### src/rtl/vga_timing_pipe.sv
// vga_timing_pipe: raster timing generator with pixel-request port and latency-matched sync/DE/colour outputs
module vga_timing_pipe #(
  parameter int unsigned H_SYNC   = 96,
  parameter int unsigned H_BEGIN  = 144,
  parameter int unsigned H_END    = 784,
  parameter int unsigned H_PERIOD = 800,
  parameter int unsigned V_SYNC   = 2,
  parameter int unsigned V_BEGIN  = 31,
  parameter int unsigned V_END    = 511,
  parameter int unsigned V_PERIOD = 521,
  parameter int unsigned CW       = 10,
  parameter int unsigned COLOR_W  = 4,
  parameter int unsigned PIX_LAT  = 1,
  parameter logic        H_POL    = 1'b0,
  parameter logic        V_POL    = 1'b0
) (
  input  logic                 Clk,
  input  logic                 Reset,
  input  logic                 ce,
  output logic                 req_de,
  output logic [CW-1:0]        req_col,
  output logic [CW-1:0]        req_row,
  output logic                 line_start,
  output logic                 frame_start,
  input  logic [3*COLOR_W-1:0] pix_color,
  output logic                 vga_h_sync,
  output logic                 vga_v_sync,
  output logic                 vga_de,
  output logic [COLOR_W-1:0]   VGA_R,
  output logic [COLOR_W-1:0]   VGA_G,
  output logic [COLOR_W-1:0]   VGA_B
);
  // Thresholds are one bit wider than the counters so H_END/V_END may equal 2**CW.
  localparam logic [CW:0]   HS  = (CW+1)'(H_SYNC);
  localparam logic [CW:0]   HB  = (CW+1)'(H_BEGIN);
  localparam logic [CW:0]   HE  = (CW+1)'(H_END);
  localparam logic [CW:0]   VS  = (CW+1)'(V_SYNC);
  localparam logic [CW:0]   VB  = (CW+1)'(V_BEGIN);
  localparam logic [CW:0]   VE  = (CW+1)'(V_END);
  localparam logic [CW-1:0] HL  = CW'(H_PERIOD - 1);
  localparam logic [CW-1:0] VL  = CW'(V_PERIOD - 1);
  localparam logic [CW-1:0] HB0 = CW'(H_BEGIN);
  localparam logic [CW-1:0] VB0 = CW'(V_BEGIN);
  logic [CW-1:0] hcount, vcount;
  logic [CW:0]   hx, vx;
  logic          hs_raw, vs_raw, de_raw;
  logic          hs_d, vs_d, de_d;
  assign hx          = {1'b0, hcount};
  assign vx          = {1'b0, vcount};
  assign hs_raw      = hx < HS;
  assign vs_raw      = vx < VS;
  assign de_raw      = (hx >= HB) && (hx < HE) && (vx >= VB) && (vx < VE);
  assign req_de      = de_raw;
  assign req_col     = de_raw ? hcount - HB0 : '0;
  assign req_row     = de_raw ? vcount - VB0 : '0;
  assign line_start  = hcount == '0;
  assign frame_start = (hcount == '0) && (vcount == '0);
  // Raster counters; the line counter steps only on the pixel-counter wrap.
  always_ff @(posedge Clk) begin
    if (Reset) begin
      hcount <= '0;
      vcount <= '0;
    end else if (ce) begin
      hcount <= (hcount == HL) ? '0 : hcount + 1'b1;
      if (hcount == HL) vcount <= (vcount == VL) ? '0 : vcount + 1'b1;
    end
  end
  if (PIX_LAT == 0) begin : g_direct
    assign {hs_d, vs_d, de_d} = {hs_raw, vs_raw, de_raw};
  end else begin : g_pipe
    logic [2:0] dl [PIX_LAT];
    // Delay the raw decode so it lines up with the colour returned by the pixel source.
    always_ff @(posedge Clk) begin
      if (Reset) begin
        for (int i = 0; i < PIX_LAT; i++) dl[i] <= '0;
      end else if (ce) begin
        dl[0] <= {hs_raw, vs_raw, de_raw};
        for (int i = 1; i < PIX_LAT; i++) dl[i] <= dl[i-1];
      end
    end
    assign {hs_d, vs_d, de_d} = dl[PIX_LAT-1];
  end
  // Output register drives the pins; colour is blanked outside the active area.
  always_ff @(posedge Clk) begin
    if (Reset) begin
      vga_h_sync <= ~H_POL;
      vga_v_sync <= ~V_POL;
      vga_de     <= 1'b0;
      {VGA_R, VGA_G, VGA_B} <= '0;
    end else if (ce) begin
      vga_h_sync <= hs_d ? H_POL : ~H_POL;
      vga_v_sync <= vs_d ? V_POL : ~V_POL;
      vga_de     <= de_d;
      {VGA_R, VGA_G, VGA_B} <= de_d ? pix_color : '0;
    end
  end
endmodule
### config.mk
export PLATFORM = asap7
export DESIGN_NAME = vga_timing_pipe
export DESIGN_NICKNAME = d
export VERILOG_FILES = /design/src/rtl/vga_timing_pipe.sv
export SDC_FILE = /design/constraint.sdc
export NUM_CORES = 1
export LEC_CHECK = 0
export ABC_AREA = 0
export BUFFER_PORTS_ARGS = -buffer_cell BUFx4_ASAP7_75t_R
export CELL_PAD_IN_SITES_DETAIL_PLACEMENT = 0
export CELL_PAD_IN_SITES_GLOBAL_PLACEMENT = 1
export CORE_MARGIN = 1.2
export CORE_UTILIZATION = 30
export CORNER = BC
export DETAILED_ROUTE_END_ITERATION = 16
export PLACE_DENSITY = 0.61
export SYNTH_ARGS = -nofsm -noshare
export SYNTH_HDL_FRONTEND = slang
export SYNTH_SLANG_ARGS = --single-unit
### constraint.sdc
# times in ps, capacitances in fF
create_clock -name Clk -period 200 [get_ports Clk]
set_clock_uncertainty 10 [all_clocks]
set_input_delay 20 -clock Clk [delete_from_list [all_inputs] [get_ports Clk]]
set_output_delay 20 -clock Clk [all_outputs]
set_load 1 [all_outputs]
### Word level (Yosys, flattened, before mapping)

Memory sizes are Yosys's and may differ from the RTL's.
Cells that the tools add are included.

| operators by class | value |
|---|---|
| bitwise operators | 0 |
| equal/unequal tests | 2 |
| multiplexer cells | 14 |
| $add $sub $neg | 4 |
| $mul | 0 |
| $lt $le $gt $ge | 6 |
| reduce and logical (&&, ||, !) cells | 8 |
| shifts and indexed selects | 0 |
| divide/modulo/power cells | 0 |

Operators with widths:

| operator | number |
|---|---|
| 10-bit two-way mux | 4 |
| 10-bit by 1-bit adder with 10-bit output, second input constant | 2 |
| 10-bit equality test, second input constant | 2 |
| 10-bit zero test | 2 |
| 12-bit two-way mux | 1 |
| 10-bit by 5-bit greater-or-equal comparator with 1-bit output, second input constant | 1 |
| 10-bit by 8-bit greater-or-equal comparator with 1-bit output, second input constant | 1 |
| 10-bit less-than comparator, second input constant | 1 |
| 10-bit by 2-bit less-than comparator with 1-bit output, second input constant | 1 |
| 10-bit by 7-bit less-than comparator with 1-bit output, second input constant | 1 |
| 10-bit by 9-bit less-than comparator with 1-bit output, second input constant | 1 |
| 10-bit by 5-bit subtractor with 10-bit output, second input constant | 1 |
| 10-bit by 8-bit subtractor with 10-bit output, second input constant | 1 |
| 1-bit two-way mux | 8 |
| 1-bit logical AND | 4 |
| 3-bit two-way mux | 1 |
| 3-bit OR reduction | 1 |
| 2-bit AND reduction | 1 |

| storage, ports and cells | value |
|---|---|
| latch bits | 0 |
| memory bits (writable) | 3 |
| logic and storage cells | 43 |
| ROM bits | 0 |
| output and inout bits | 38 |
| memories kept | 1 |
| bits of input ports | 15 |
| register bits after elaboration | 35 |

Memories:

| memory | words | width | read ports | clocked after Yosys merged registers in | write ports | RTL line | text |
|---|---|---|---|---|---|---|---|
| g_pipe.dl | 1 | 3 | 1 | 0 | 1 | 71 | `logic [2:0] dl [PIX_LAT];` |

### Depth between registers and ports, before layout

Gate-level depths: netlist (run 1).

| logic depth | value |
|---|---|
| depth in word-level cells | 5 |
| mapped depth | 6 |

### Least setup slack after synthesis (run 1)

No wires, ideal clock.

| timing | value |
|---|---|
| path type | register to output |
| from | reg vcount[3] |
| to | out req_col[5] |
| path slack | -12.9 ps |
| arrival | 182.9 ps |
| cell stages (with the launch flop) | 6 |
| required time | 170.0 ps |
| path buffers | 1 |
| path through | DFFHQNx1 > OR5x1 > OR3x1 > AND5x2 > BUFx6f > AND2x2 |

| on the way | value |
|---|---|
| cells in the longest elaborated chain, start to end | 4 |
| elaborated cells on any way between the ends | 5 |
| those cells by class | order compare: 2; mux: 1; reduce/logical: 2 |

RTL lines:

| item | RTL line | text |
|---|---|---|
| from (decl) | 44 | `logic [CW-1:0] hcount, vcount;` |
| from (signal assigned) | 65 | `if (hcount == HL) vcount <= (vcount == VL) ? '0 : vcount + 1'b1;` |
| 10-bit by 5-bit greater-or-equal comparator with 1-bit output | 52 | `assign de_raw = (hx >= HB) && (hx < HE) && (vx >= VB) && (vx < VE);` |
| 1-bit logical AND | 52 |  |
| 1-bit logical AND (*) | 52 |  |
| net req_de | 20 | `output logic req_de,` |
| 10-bit two-way mux (*) | 54 | `assign req_col = de_raw ? hcount - HB0 : '0;` |
| to (decl) | 21 | `output logic [CW-1:0] req_col,` |

The timed path passes the listed nets; every way through them passes the cells marked *.

### Worst setup path after layout (run 1)

| timing | value |
|---|---|
| from | reg vcount[4] |
| to | out req_col[8] |

| on the way | value |
|---|---|
| cells in the longest elaborated chain, start to end | 4 |
| elaborated cells on any way between the ends | 5 |
| those cells by class | order compare: 2; mux: 1; reduce/logical: 2 |

RTL lines:

| item | RTL line |
|---|---|
| 10-bit by 5-bit greater-or-equal comparator with 1-bit output | 52 |
| 1-bit logical AND | 52 |
| 1-bit logical AND (*) | 52 |
| 10-bit two-way mux (*) | 54 |

Every way passes the cells marked *; elsewhere a longest branch is shown, timed or not.

==> reports/results.tsv, run 1 <==
stage	metric	value	unit
finish	Storage cell area	11.1	µm²
yosys	sequential cell area fraction in the yosys report	34.7	%
route	M3 Wirelength	369	µm
sta	crit path time final	262	ps
critical_path	WS Path Type	register to output pin	
clock_tree	Clock Sink Count	38	
finish	fin util	46.3	%
global_route	pin count of the biggest net entering global routing	24	
critical_path	Worst setup SP type	register	
placed_design	Port Buf Inserts	51	
die	Rows	37	
min_path	hold wc startpoint	pix_color[2]	
route	Pre-antenna DRT Iters	4	
clock_tree	TritonCTS Buffers	5	
pwr	Sw Share	21.3	%
outcome	violated checks	negative setup slack	
pwr	sequential share of power	46.5	%
clock_tree	CTS tree	done	
outcome	status	finished with violations	
sta	slew at the pin closest to its max-slew limit	58.1	ps
critical_path	Worst Path Arrival	232	ps
yosys	cell area after synthesis	32.0	µm²
placed_design	placer's final routability congestion estimate	0.510	
sta	final setup violating endpoints	22	
clock_tree	clock latency on the worst-skew pair	41	ps
die	overall die height	12.7	µm
pwr	power consumption	0.628	mW
yosys	Synthesis Warnings	1	
sta	final setup margin	-61.7	ps
clock_tree	clock root buffer	BUFx2_ASAP7_75t_R	
pwr	pwr/cell area	13200	mW/mm²
finish	top library cells by usage in the layout, fill and taps aside	INVx1_ASAP7_75t_R, DFFHQNx1_ASAP7_75t_R, BUFx3_ASAP7_75t_R	
min_path	Hold Path Sink	VGA_B[2]$_SDFFE_PP0P_	
pwr	worst vdd rail ir drop	0.00910	V
sta	Final Max Tran Viols	0	
pwr	clock share of power	44.3	%
sta	sum of negative setup slack	-1177	ps
route	via count	2805	
global_route	wire length of the first global-routing pass	1240	µm
die	Ports	53	
critical_path	endpoint class of the critical path	output pin	
finish	leading cell type in the layout, fill and taps excluded	INVx1_ASAP7_75t_R	
sta	unrepaired setup endpoints after global routing	yes	
die	die width	12.7	µm
finish	count of nets after finishing	385	
route	sum of routed wire length over all layers	806	µm
route	detailed router's first-iteration violation count	75	
min_path	Hold Path Cell Cnt	4	
route	DRT antenna net count	0	
yosys	Synthesized Nets	273	
route	remaining routing DRC violations	0	
finish	fraction of layout instances using a drive strength above 1	52.8	%
die	placeable core region	102	µm²
route	routed length on M4	55	µm
route	routed wire length per instance	1.81	µm
min_path	worst hold path class	input port to register	
critical_path	depth of the worst register-to-register path	7	
pwr	internal power	0.494	mW
yosys	register bit count reported by yosys	38	
global_route	Total GRT Usage	5.88	%
sta	share of the clock period used by the worst path	131	%
route	number of vias per cell after detailed routing	6.30	
placed_design	post-DP HPWL	527	µm
pwr	leakage power figure	37.0	nW
finish	number of filler instances in the final layout	554	
yosys	distinct cell type count of the synthesized netlist	30	
placed_design	Area after DPL	40.5	µm²
critical_path	R2R Setup Slk	0.5	ps
run	max-capacitance violation count	0	
finish	post-synthesis to final-layout area growth	48.4	%
sta	top achievable clock speed	3820	MHz
finish	number of non-filler instances in the completed layout	445	
placed_design	Place WS	-24.6	ps
route	top layer in use	M5	
global_route	overall overflow remaining after global route	0	
die	full die area	162	µm²
clock_tree	Longest Clk Path Bufs	2	
pwr	combinational cell fraction of total power	9.2	%
die	effective utilization at floorplan	31.2	%
sta	max_slew headroom	81.9	%
yosys	Post-Syn Instances	258	
sta	Hold Vio Cnt, Final	0	
global_route	number of global-route vias before repair	2643	
placed_design	number of cells in the design after placement	393	
sta	smallest hold slack	7.95	ps
critical_path	Worst Path Max Fanout	4	
route	wire length on M2	354	µm
pwr	Net Sw Power	0.134	mW
yosys	FFs w/ async S/R, synth	0	%
finish	antenna diode instance count	0	
critical_path	Worst R2R Start	vcount[4]$_SDFFE_PP0P_	
clock_tree	H-Tree Level Count	2	
critical_path	Worst Path Required	170	ps
critical_path	reg-to-reg critical path endpoint	vcount[8]$_SDFFE_PP0P_	
clock_tree	CTS clk-pin slew, worst paths	29	ps
yosys	primary flip-flop cell chosen by synthesis mapping	DFFHQNx1_ASAP7_75t_R	
yosys	mean area per synthesized cell	0.124	µm²
finish	Post-Layout Inst Area	47.4	µm²
finish	total area of multi-input combinational cells	18.6	µm²
[layout make-up]
class / count / area share (%)
clock inverter: 1 / 0.154
timing repair buffer: 125 / 26.3
tap: 74 / 4.55
sequential: 38 / 23.4
tie: 1 / 0.0922
inverter: 40 / 3.72
multi-input combinational: 159 / 39.2
clock buffer: 7 / 2.61
[critical path, cell delays in order (launching register included)]
cell	delay (ps)
DFFHQNx1_ASAP7_75t_R	42
OR5x1_ASAP7_75t_R	42
NAND3x1_ASAP7_75t_R	21
AND5x2_ASAP7_75t_R	34
BUFx4f_ASAP7_75t_R	17
OA21x2_ASAP7_75t_R	16
BUFx4_ASAP7_75t_R	17
[power by group through the flow]
stage               Clock, mW  Combinational, mW  Sequential, mW
floorplan                   0             0.0255           0.303
global placement            0             0.0428           0.303
detailed placement          0             0.0428           0.303
CTS                     0.282             0.0577           0.292
global route            0.289             0.0605           0.293
finish                  0.279             0.0578           0.292
[worst max-delay path by stage]
stage,startpoint,endpoint,slack (ps),depth (start not counted)
4_1_cts,vcount[4]$_SDFFE_PP0P_,req_col[8],-59,6
3_5_place_dp,vcount[3]$_SDFFE_PP0P_,req_row[4],-25,5
6_report,vcount[4]$_SDFFE_PP0P_,req_col[8],-62,6
5_1_grt,vcount[4]$_SDFFE_PP0P_,req_row[4],-68,6
3_3_place_gp,vcount[3]$_SDFFE_PP0P_,req_row[4],-23,5
2_1_floorplan,vcount[3]$_SDFFE_PP0P_,req_col[5],-13,5
[repair_timing]
item,4_1_cts,5_1_grt
endpoints found under the hold margin,19,1
setup buffers,9,5
resized for setup,42,12
pin swaps,21,8
cloned,2,1
endpoints found under the setup margin,23,28
hold buffers,27,1
[cell families (layout without fill, tap and decap cells)]
group | after synthesis | after routing | share of synthesized area [%]
AO/OA/AOI/OAI | 46 | 46 | 19.0
XOR/XNOR | 8 | 8 | 4.01
buffers and inverters | 62 | 173 | 11.3
flip-flops | 38 | 38 | 34.7
other | 1 | 1 | 0.137
AND/OR/NAND/NOR | 103 | 105 | 30.9
[Yosys cell counts, drive strengths merged (5+ instances only)]
cell | instances | area (µm²)
INV | 40 | 1.75
NOR2 | 10 | 0.875
AO31 | 8 | 1.87
OA21 | 7 | 0.714
AO21 | 7 | 0.612
OR5 | 7 | 0.816
AO32 | 13 | 1.52
AND4 | 8 | 0.816
OR3 | 9 | 0.787
NAND2 | 7 | 0.612
AND2 | 16 | 1.40
OR2 | 10 | 0.875
XNOR2 | 7 | 1.12
BUF | 22 | 1.85
OA211 | 5 | 0.583
AND3 | 23 | 2.01
DFFHQN | 38 | 11.1
OR4 | 7 | 0.714
[layer usage]
metal,global-route usage (%),up-vias
M7,0,-
M2,13.5,1521
M3,11.4,131
M1,-,1125
M4,1.82,28
M6,0,0
M5,1.88,0
[state kept, by name, summed over array words and instances, names as in the netlist]
| register | flops |
|---|---|
| hcount | 10 |
| vcount | 10 |
| VGA_B | 4 |
| VGA_G | 4 |
| VGA_R | 4 |
| g_pipe.dl | 3 |
| vga_de | 1 |
| vga_h_sync | 1 |
| vga_v_sync | 1 |
No activity file was read; power rests on OpenSTA's default activity.
==> inputs of run 2 (changes only) <==
--- a/config.mk
+++ b/config.mk
@@ -14,6 +14,7 @@
 export CORNER = BC
 export DETAILED_ROUTE_END_ITERATION = 16
 export PLACE_DENSITY = 0.61
+export SKIP_CTS_REPAIR_TIMING = 1
 export SYNTH_ARGS = -nofsm -noshare
 export SYNTH_HDL_FRONTEND = slang
 export SYNTH_SLANG_ARGS = --single-unit
==> run 2 against run 1 <==
The run still ends with negative setup slack unresolved. Clock power hardly changed. Critical path depth down 1. Utilization is 1.0 points lower. Via count decreased by 0.64%. Maximum frequency about the same. Sequential power about the same. Combinational power about the same. Sequential share of layout area up 0.52 points. Die area stayed put. Clock-buffer cell count is the same. First-iteration DRC count fell by 17%. Power shrank 0.21%. Critical path type unchanged. Critical endpoint is now req_row[4]. Largest power group unchanged. Highest routed layer unchanged.
==> reports/results.tsv, run 2 (same netlist as run 1, synthesis figures left out) <==
stage	metric	value	unit	change
outcome	status	finished with violations		unchanged
outcome	violated checks	negative setup slack		unchanged
die	overall die height	12.7	µm	unchanged
clock_tree	TritonCTS Buffers	5		unchanged
critical_path	timing startpoint of the critical path	vcount[4]$_SDFFE_PP0P_		unchanged
critical_path	Worst Path Arrival	231	ps	was 232 ps
placed_design	Place WS	-24.6	ps	unchanged
route	M3 Wirelength	367	µm	was 369 µm
min_path	hold wc startpoint	pix_color[4]		was pix_color[2]
placed_design	post-DP HPWL	527	µm	unchanged
finish	post-synthesis to final-layout area growth	45.2	%	was 48.4%
finish	top library cells by usage in the layout, fill and taps aside	INVx1_ASAP7_75t_R, DFFHQNx1_ASAP7_75t_R, BUFx4_ASAP7_75t_R		was INVx1_ASAP7_75t_R, DFFHQNx1_ASAP7_75t_R, BUFx3_ASAP7_75t_R
finish	count of nets after finishing	381		was 385
die	placeable core region	102	µm²	unchanged
global_route	GR peak layer	M2		unchanged
pwr	pwr/cell area	13500	mW/mm²	was 13200 mW/mm²
global_route	number of global-route vias before repair	2424		was 2643
clock_tree	Clock Sink Count	38		unchanged
finish	number of non-filler instances in the completed layout	441		was 445
die	die width	12.7	µm	unchanged
route	via count	2787		was 2805
min_path	Hold Path Sink	VGA_G[0]$_SDFFE_PP0P_		was VGA_B[2]$_SDFFE_PP0P_
critical_path	Worst Path Required	170	ps	about the same
sta	final setup violating endpoints	22		unchanged
sta	Final Max Tran Viols	0		unchanged
route	routed wire length per instance	1.83	µm	was 1.81 µm
clock_tree	CTS clk-pin slew, worst paths	29	ps	about the same
critical_path	endpoint class of the critical path	output pin		unchanged
critical_path	cells along the critical path	OR5x1 > NAND3x2 > AND5x2 > AND3x1 > BUFx4f		was OR5x1 > NAND3x1 > AND5x2 > BUFx4f > OA21x2 > BUFx4
finish	registers with the most flip-flops	hcount x10, vcount x10		unchanged
critical_path	Worst R2R Start	vcount[4]$_SDFFE_PP0P_		unchanged
pwr	worst vdd rail ir drop	0.00826	V	was 0.00910 V
route	DRT antenna net count	0		unchanged
critical_path	Worst Path Max Fanout	5		was 4
pwr	power consumption	0.627	mW	was 0.628 mW
die	full die area	162	µm²	unchanged
global_route	grt M4 use	1.90	%	was 1.82%
clock_tree	H-Tree Level Count	2		unchanged
clock_tree	clock root buffer	BUFx2_ASAP7_75t_R		unchanged
finish	fraction of layout instances using a drive strength above 1	51.5	%	was 52.8%
sta	max_slew headroom	81.1	%	was 81.9%
clock_tree	Longest Clk Path Bufs	2		unchanged
placed_design	Area after DPL	40.5	µm²	unchanged
route	wire length on M2	353	µm	was 354 µm
route	detailed router's first-iteration violation count	62		was 75
global_route	Total GRT Usage	5.31	%	was 5.88%
critical_path	Worst setup SP type	register		unchanged
critical_path	depth of the worst register-to-register path	5		was 7
placed_design	Port Buf Inserts	51		unchanged
critical_path	reg-to-reg critical path endpoint	vcount[8]$_SDFFE_PP0P_		unchanged
run	max-capacitance violation count	0		unchanged
sta	crit path time final	261	ps	was 262 ps
pwr	leakage power figure	35.2	nW	was 37.0 nW
min_path	worst hold path class	input port to register		unchanged
route	remaining routing DRC violations	0		unchanged
global_route	pin count of the biggest net entering global routing	24		unchanged
route	sum of routed wire length over all layers	805	µm	was 806 µm
critical_path	WS Path Type	register to output pin		unchanged
sta	final setup margin	-61.5	ps	was -61.7 ps
min_path	Hold Path Cell Cnt	4		unchanged
critical_path	R2R Setup Slk	1	ps	was 0.5 ps
finish	antenna diode instance count	0		unchanged
die	Ports	53		unchanged
sta	slew at the pin closest to its max-slew limit	60.4	ps	was 58.1 ps
clock_tree	CTS tree	done		unchanged
sta	sum of negative setup slack	-1182	ps	was -1177 ps
die	Rows	37		unchanged
clock_tree	clock latency on the worst-skew pair	41	ps	about the same
sta	top achievable clock speed	3820	MHz	about the same
finish	number of filler instances in the final layout	544		was 554
placed_design	number of cells in the design after placement	393		unchanged
finish	Post-Layout Inst Area	46.4	µm²	was 47.4 µm²
critical_path	cell type of the slowest stage on the worst timing path	OR5x1_ASAP7_75t_R		was DFFHQNx1_ASAP7_75t_R
die	effective utilization at floorplan	31.2	%	unchanged
global_route	M2 usage in global routing	12.1	%	was 13.5%
placed_design	placer's final routability congestion estimate	0.510		unchanged
critical_path	critical path's largest stage delay	47	ps	was 42 ps
global_route	overall overflow remaining after global route	0		unchanged
sta	unrepaired setup endpoints after global routing	yes		unchanged
global_route	wire length of the first global-routing pass	1120	µm	was 1240 µm
sta	share of the clock period used by the worst path	131	%	about the same
sta	Hold Vio Cnt, Final	0		unchanged
global_route	M3 GRT Util	9.98	%	was 11.4%
finish	leading cell type in the layout, fill and taps excluded	INVx1_ASAP7_75t_R		unchanged
route	number of vias per cell after detailed routing	6.32		was 6.30
route	routed length on M4	57	µm	was 55 µm
route	Pre-antenna DRT Iters	3		was 4
[run 2: per-stage QoR]
stage	utilization, %	hold slack [ps]
global placement	39.5	29.4
finish	45.3	8.40
floorplan	-	12.6
global route	45.3	5.65
detailed placement	39.5	29.3
CTS	40.8	-17.2
[run 2: layout make-up]
cell class                 count  area (µm²)  share of cell area [%]
inverter                      40        1.75                    3.77
sequential                    38        11.1                    23.9
tie                            1      0.0437                  0.0943
multi-input combinational    160        18.3                    39.5
clock buffer                   7        1.24                    2.67
timing repair buffer         120        11.7                    25.3
tap                           74        2.16                    4.65
clock inverter                 1      0.0729                   0.157
[run 2: worst max-delay path by stage]
stage	to	slack [ps]	cells after the start
CTS	req_row[4]	-74	5
global route	req_row[8]	-70	6
detailed placement	req_row[4]	-25	5
finish	req_row[4]	-61	5
floorplan	req_col[5]	-13	5
global placement	req_row[4]	-23	5
[run 2: worst max-delay path: cells and delay by family (launching register included)]
family	cells	cell delay (ps)
DFF	1	42
buffers and inverters	1	13
and+or+nand+nor	4	133
[run 2: power by group]
part | internal [mW] | leakage (nW) | total, mW | switching [mW]
Combinational | 0.0363 | 27.8 | 0.0577 | 0.0214
Sequential | 0.288 | 6.22 | 0.292 | 0.00381
Clock | 0.170 | 1.18 | 0.277 | 0.108
Total | 0.494 | 35.2 | 0.627 | 0.133
[run 2: per-layer routing]
| metal | share of wire, % | vias up |
|---|---|---|
| M1 | - | 1120 |
| M2 | 44 | 1508 |
| M3 | 46 | 130 |
| M4 | 7.1 | 29 |
| M5 | 3.4 | 0 |
| M6 | 0 | 0 |
| M7 | 0 | - |
==> inputs of run 3 (changes only) <==
--- a/config.mk
+++ b/config.mk
@@ -10,10 +10,11 @@
 export CELL_PAD_IN_SITES_DETAIL_PLACEMENT = 0
 export CELL_PAD_IN_SITES_GLOBAL_PLACEMENT = 1
 export CORE_MARGIN = 1.2
-export CORE_UTILIZATION = 30
+export CORE_UTILIZATION = 40
 export CORNER = BC
+export CTS_BUF_LIST = BUFx8_ASAP7_75t_R
 export DETAILED_ROUTE_END_ITERATION = 16
-export PLACE_DENSITY = 0.61
+export PLACE_DENSITY = 0.77
 export SKIP_CTS_REPAIR_TIMING = 1
 export SYNTH_ARGS = -nofsm -noshare
 export SYNTH_HDL_FRONTEND = slang
==> run 3 against run 2 <==
The run still ends with negative setup slack unresolved. Setup slack improved by 8.2 ps. Combinational power decreased by 8.7%. Flip-flop and latch count unchanged. Die area decreased by 21%. Global-route usage increased by 1.2 points. Largest cell class unchanged.
==> reports/results.tsv, run 3 (same netlist as run 1, synthesis figures left out) <==
stage	metric	value	unit	change
critical_path	reg-to-reg critical path endpoint	vcount[3]$_SDFFE_PP0P_		was vcount[8]$_SDFFE_PP0P_
route	remaining routing DRC violations	0		unchanged
global_route	number of global-route vias before repair	2343		was 2424
critical_path	cell type of the slowest stage on the worst timing path	OR5x1_ASAP7_75t_R		unchanged
route	DRT antenna net count	0		unchanged
clock_tree	CTS clk-pin slew, worst paths	13	ps	was 29 ps
route	Pre-antenna DRT Iters	3		unchanged
clock_tree	CTS tree	done		unchanged
pwr	leakage power figure	34.5	nW	was 35.2 nW
sta	top achievable clock speed	3950	MHz	was 3820 MHz
sta	unrepaired setup endpoints after global routing	yes		unchanged
critical_path	Worst R2R Start	hcount[4]$_SDFFE_PP0P_		was vcount[4]$_SDFFE_PP0P_
sta	smallest hold slack	2.15	ps	was 8.40 ps
critical_path	cells along the critical path	OR5x1 > OR3x2 > AND5x2 > AND2x2 > BUFx4f		was OR5x1 > NAND3x2 > AND5x2 > AND3x1 > BUFx4f
critical_path	CP top delay family	simple AND/OR/NAND/NOR gates		unchanged
route	number of vias per cell after detailed routing	6.57		was 6.32
critical_path	WS Path Type	register to output pin		unchanged
sta	final setup violating endpoints	22		unchanged
clock_tree	clock latency on the worst-skew pair	37	ps	was 41 ps
global_route	Total GRT Usage	6.52	%	was 5.31%
critical_path	depth of the worst register-to-register path	6		was 5
critical_path	Worst Path Required	170	ps	about the same
global_route	overall overflow remaining after global route	0		unchanged
die	Ports	53		unchanged
critical_path	critical path buffer and inverter count	1		unchanged
critical_path	critical path's largest stage delay	45	ps	was 47 ps
critical_path	timing startpoint of the critical path	vcount[0]$_SDFFE_PP0P_		was vcount[4]$_SDFFE_PP0P_
finish	registers with the most flip-flops	hcount x10, vcount x10		unchanged
critical_path	endpoint of the worst setup timing path	req_col[5]		was req_row[4]
sta	Hold Vio Cnt, Final	0		unchanged
finish	Storage cell area	11.1	µm²	about the same
global_route	pin count of the biggest net entering global routing	21		was 24
die	full die area	129	µm²	was 162 µm²
critical_path	Worst setup SP type	register		unchanged
placed_design	placer's final routability congestion estimate	0.526		was 0.510
pwr	pwr/cell area	13200	mW/mm²	was 13500 mW/mm²
finish	leading cell type in the layout, fill and taps excluded	INVx1_ASAP7_75t_R		unchanged
die	overall die height	11.3	µm	was 12.7 µm
critical_path	endpoint class of the critical path	output pin		unchanged
clock_tree	Clock Sink Count	38		unchanged
placed_design	post-DP HPWL	506	µm	was 527 µm
global_route	wire length of the first global-routing pass	1070	µm	was 1120 µm
clock_tree	clock root buffer	BUFx8_ASAP7_75t_R		was BUFx2_ASAP7_75t_R
die	die width	11.3	µm	was 12.7 µm
clock_tree	TritonCTS Buffers	5		unchanged
critical_path	number of logic stages on the critical path including buffering	5		unchanged
route	sum of routed wire length over all layers	760	µm	was 805 µm
finish	fraction of layout instances using a drive strength above 1	50.3	%	was 51.5%
finish	number of filler instances in the final layout	418		was 544
die	effective utilization at floorplan	41.8	%	was 31.2%
clock_tree	Longest Clk Path Bufs	2		unchanged
min_path	Hold Path Cell Cnt	3		was 4
finish	post-synthesis to final-layout area growth	41.3	%	was 45.2%
outcome	violated checks	negative setup slack		unchanged
placed_design	Port Buf Inserts	51		unchanged
run	max-capacitance violation count	0		unchanged
finish	fin util	59.0	%	was 45.3%
sta	share of the clock period used by the worst path	127	%	was 131%
min_path	worst hold path class	input port to register		unchanged
sta	Final Max Tran Viols	0		unchanged
clock_tree	H-Tree Level Count	2		unchanged
sta	slew at the pin closest to its max-slew limit	62.1	ps	was 60.4 ps
route	routed wire length per instance	1.83	µm	about the same
critical_path	Worst Path Max Fanout	6		was 5
finish	top library cells by usage in the layout, fill and taps aside	INVx1_ASAP7_75t_R, DFFHQNx1_ASAP7_75t_R, BUFx3_ASAP7_75t_R		was INVx1_ASAP7_75t_R, DFFHQNx1_ASAP7_75t_R, BUFx4_ASAP7_75t_R
route	via count	2734		was 2787
sta	final setup margin	-53.3	ps	was -61.5 ps
finish	count of nets after finishing	366		was 381
critical_path	R2R Setup Slk	10	ps	was 1 ps
critical_path	Worst Path Arrival	223	ps	was 231 ps
sta	max_slew headroom	80.6	%	was 81.1%
outcome	status	finished with violations		unchanged
sta	crit path time final	253	ps	was 261 ps
finish	antenna diode instance count	0		unchanged
finish	total area of multi-input combinational cells	18.6	µm²	was 18.3 µm²
pwr	worst vdd rail ir drop	0.00444	V	was 0.00826 V
die	Rows	32		was 37
die	placeable core region	76.5	µm²	was 102 µm²
route	detailed router's first-iteration violation count	115		was 62
[run 3: cell count changes in the layout (fill, tap and decap cells not counted), moves of 2 or more]
cell | previous run | this run
BUFx4_ASAP7_75t_R | 35 | 30
BUFx8_ASAP7_75t_R | 0 | 6
BUFx4f_ASAP7_75t_R | 5 | 8
BUFx2_ASAP7_75t_R | 34 | 14
BUFx3_ASAP7_75t_R | 34 | 36
BUFx24_ASAP7_75t_R | 2 | 0
[run 3: final cells by class]
class,instances,area share [%]
Multi-Input combinational cell,160,41.1
Sequential cell,38,24.6
Tap cell,64,4.13
Clock buffer,6,2.32
Inverter,40,3.87
Clock inverter,2,0.323
Timing Repair Buffer,105,23.6
Tie cell,1,0.0968
[run 3: worst min-delay path by stage]
stage | slack (ps) | end | startpoint
5_1_grt | 2 | VGA_R[3]$_SDFFE_PP0P_ | pix_color[11]
3_5_place_dp | 29 | vcount[0]$_SDFFE_PP0P_ | Reset
2_1_floorplan | 13 | VGA_B[2]$_SDFFE_PP0P_ | pix_color[2]
3_3_place_gp | 29 | vcount[0]$_SDFFE_PP0P_ | Reset
4_1_cts | -10 | vcount[0]$_SDFFE_PP0P_ | Reset
6_report | 2 | vcount[0]$_SDFFE_PP0P_ | Reset
[run 3: power by group]
group	leakage, nW	internal, mW	switching (mW)
registers	6.27	0.291	0.00385
logic	27.2	0.0325	0.0202
clock network	1.01	0.141	0.107
total	34.5	0.464	0.131
[run 3: worst reg2reg max path, stage by stage, from the launching register on]
cell	delay, ps
DFFHQNx1_ASAP7_75t_R	42
BUFx3_ASAP7_75t_R	20
OR2x2_ASAP7_75t_R	16
OR5x1_ASAP7_75t_R	33
BUFx6f_ASAP7_75t_R	19
OR5x1_ASAP7_75t_R	34
AOI21x1_ASAP7_75t_R	9
[run 3: routing by layer]
metal	wire, µm	global-route usage [%]	vias to the layer above	part of all wire [%]
M6	0	0	0	0
M1	-	-	1090	-
M3	368	12.7	146	48
M2	294	14.4	1464	39
M7	0	0	-	0
M5	23	2.41	0	3.0
M4	73	2.20	34	9.6
[run 3: metrics by stage]
step / instances / area [µm²] / power, mW / setup WS, ps / setup TNS (ps)
after global routing: 416 / 45.2 / 0.608 / -59.1 / -1088
after floorplan: 258 / 32.0 / 0.329 / -12.6 / -111
final: 416 / 45.2 / 0.595 / -53.3 / -986
after CTS: 393 / 41.4 / 0.587 / -64.1 / -1246
after global placement: 385 / 40.2 / 0.347 / -22.3 / -392
after detailed placement: 385 / 40.2 / 0.347 / -23.3 / -410
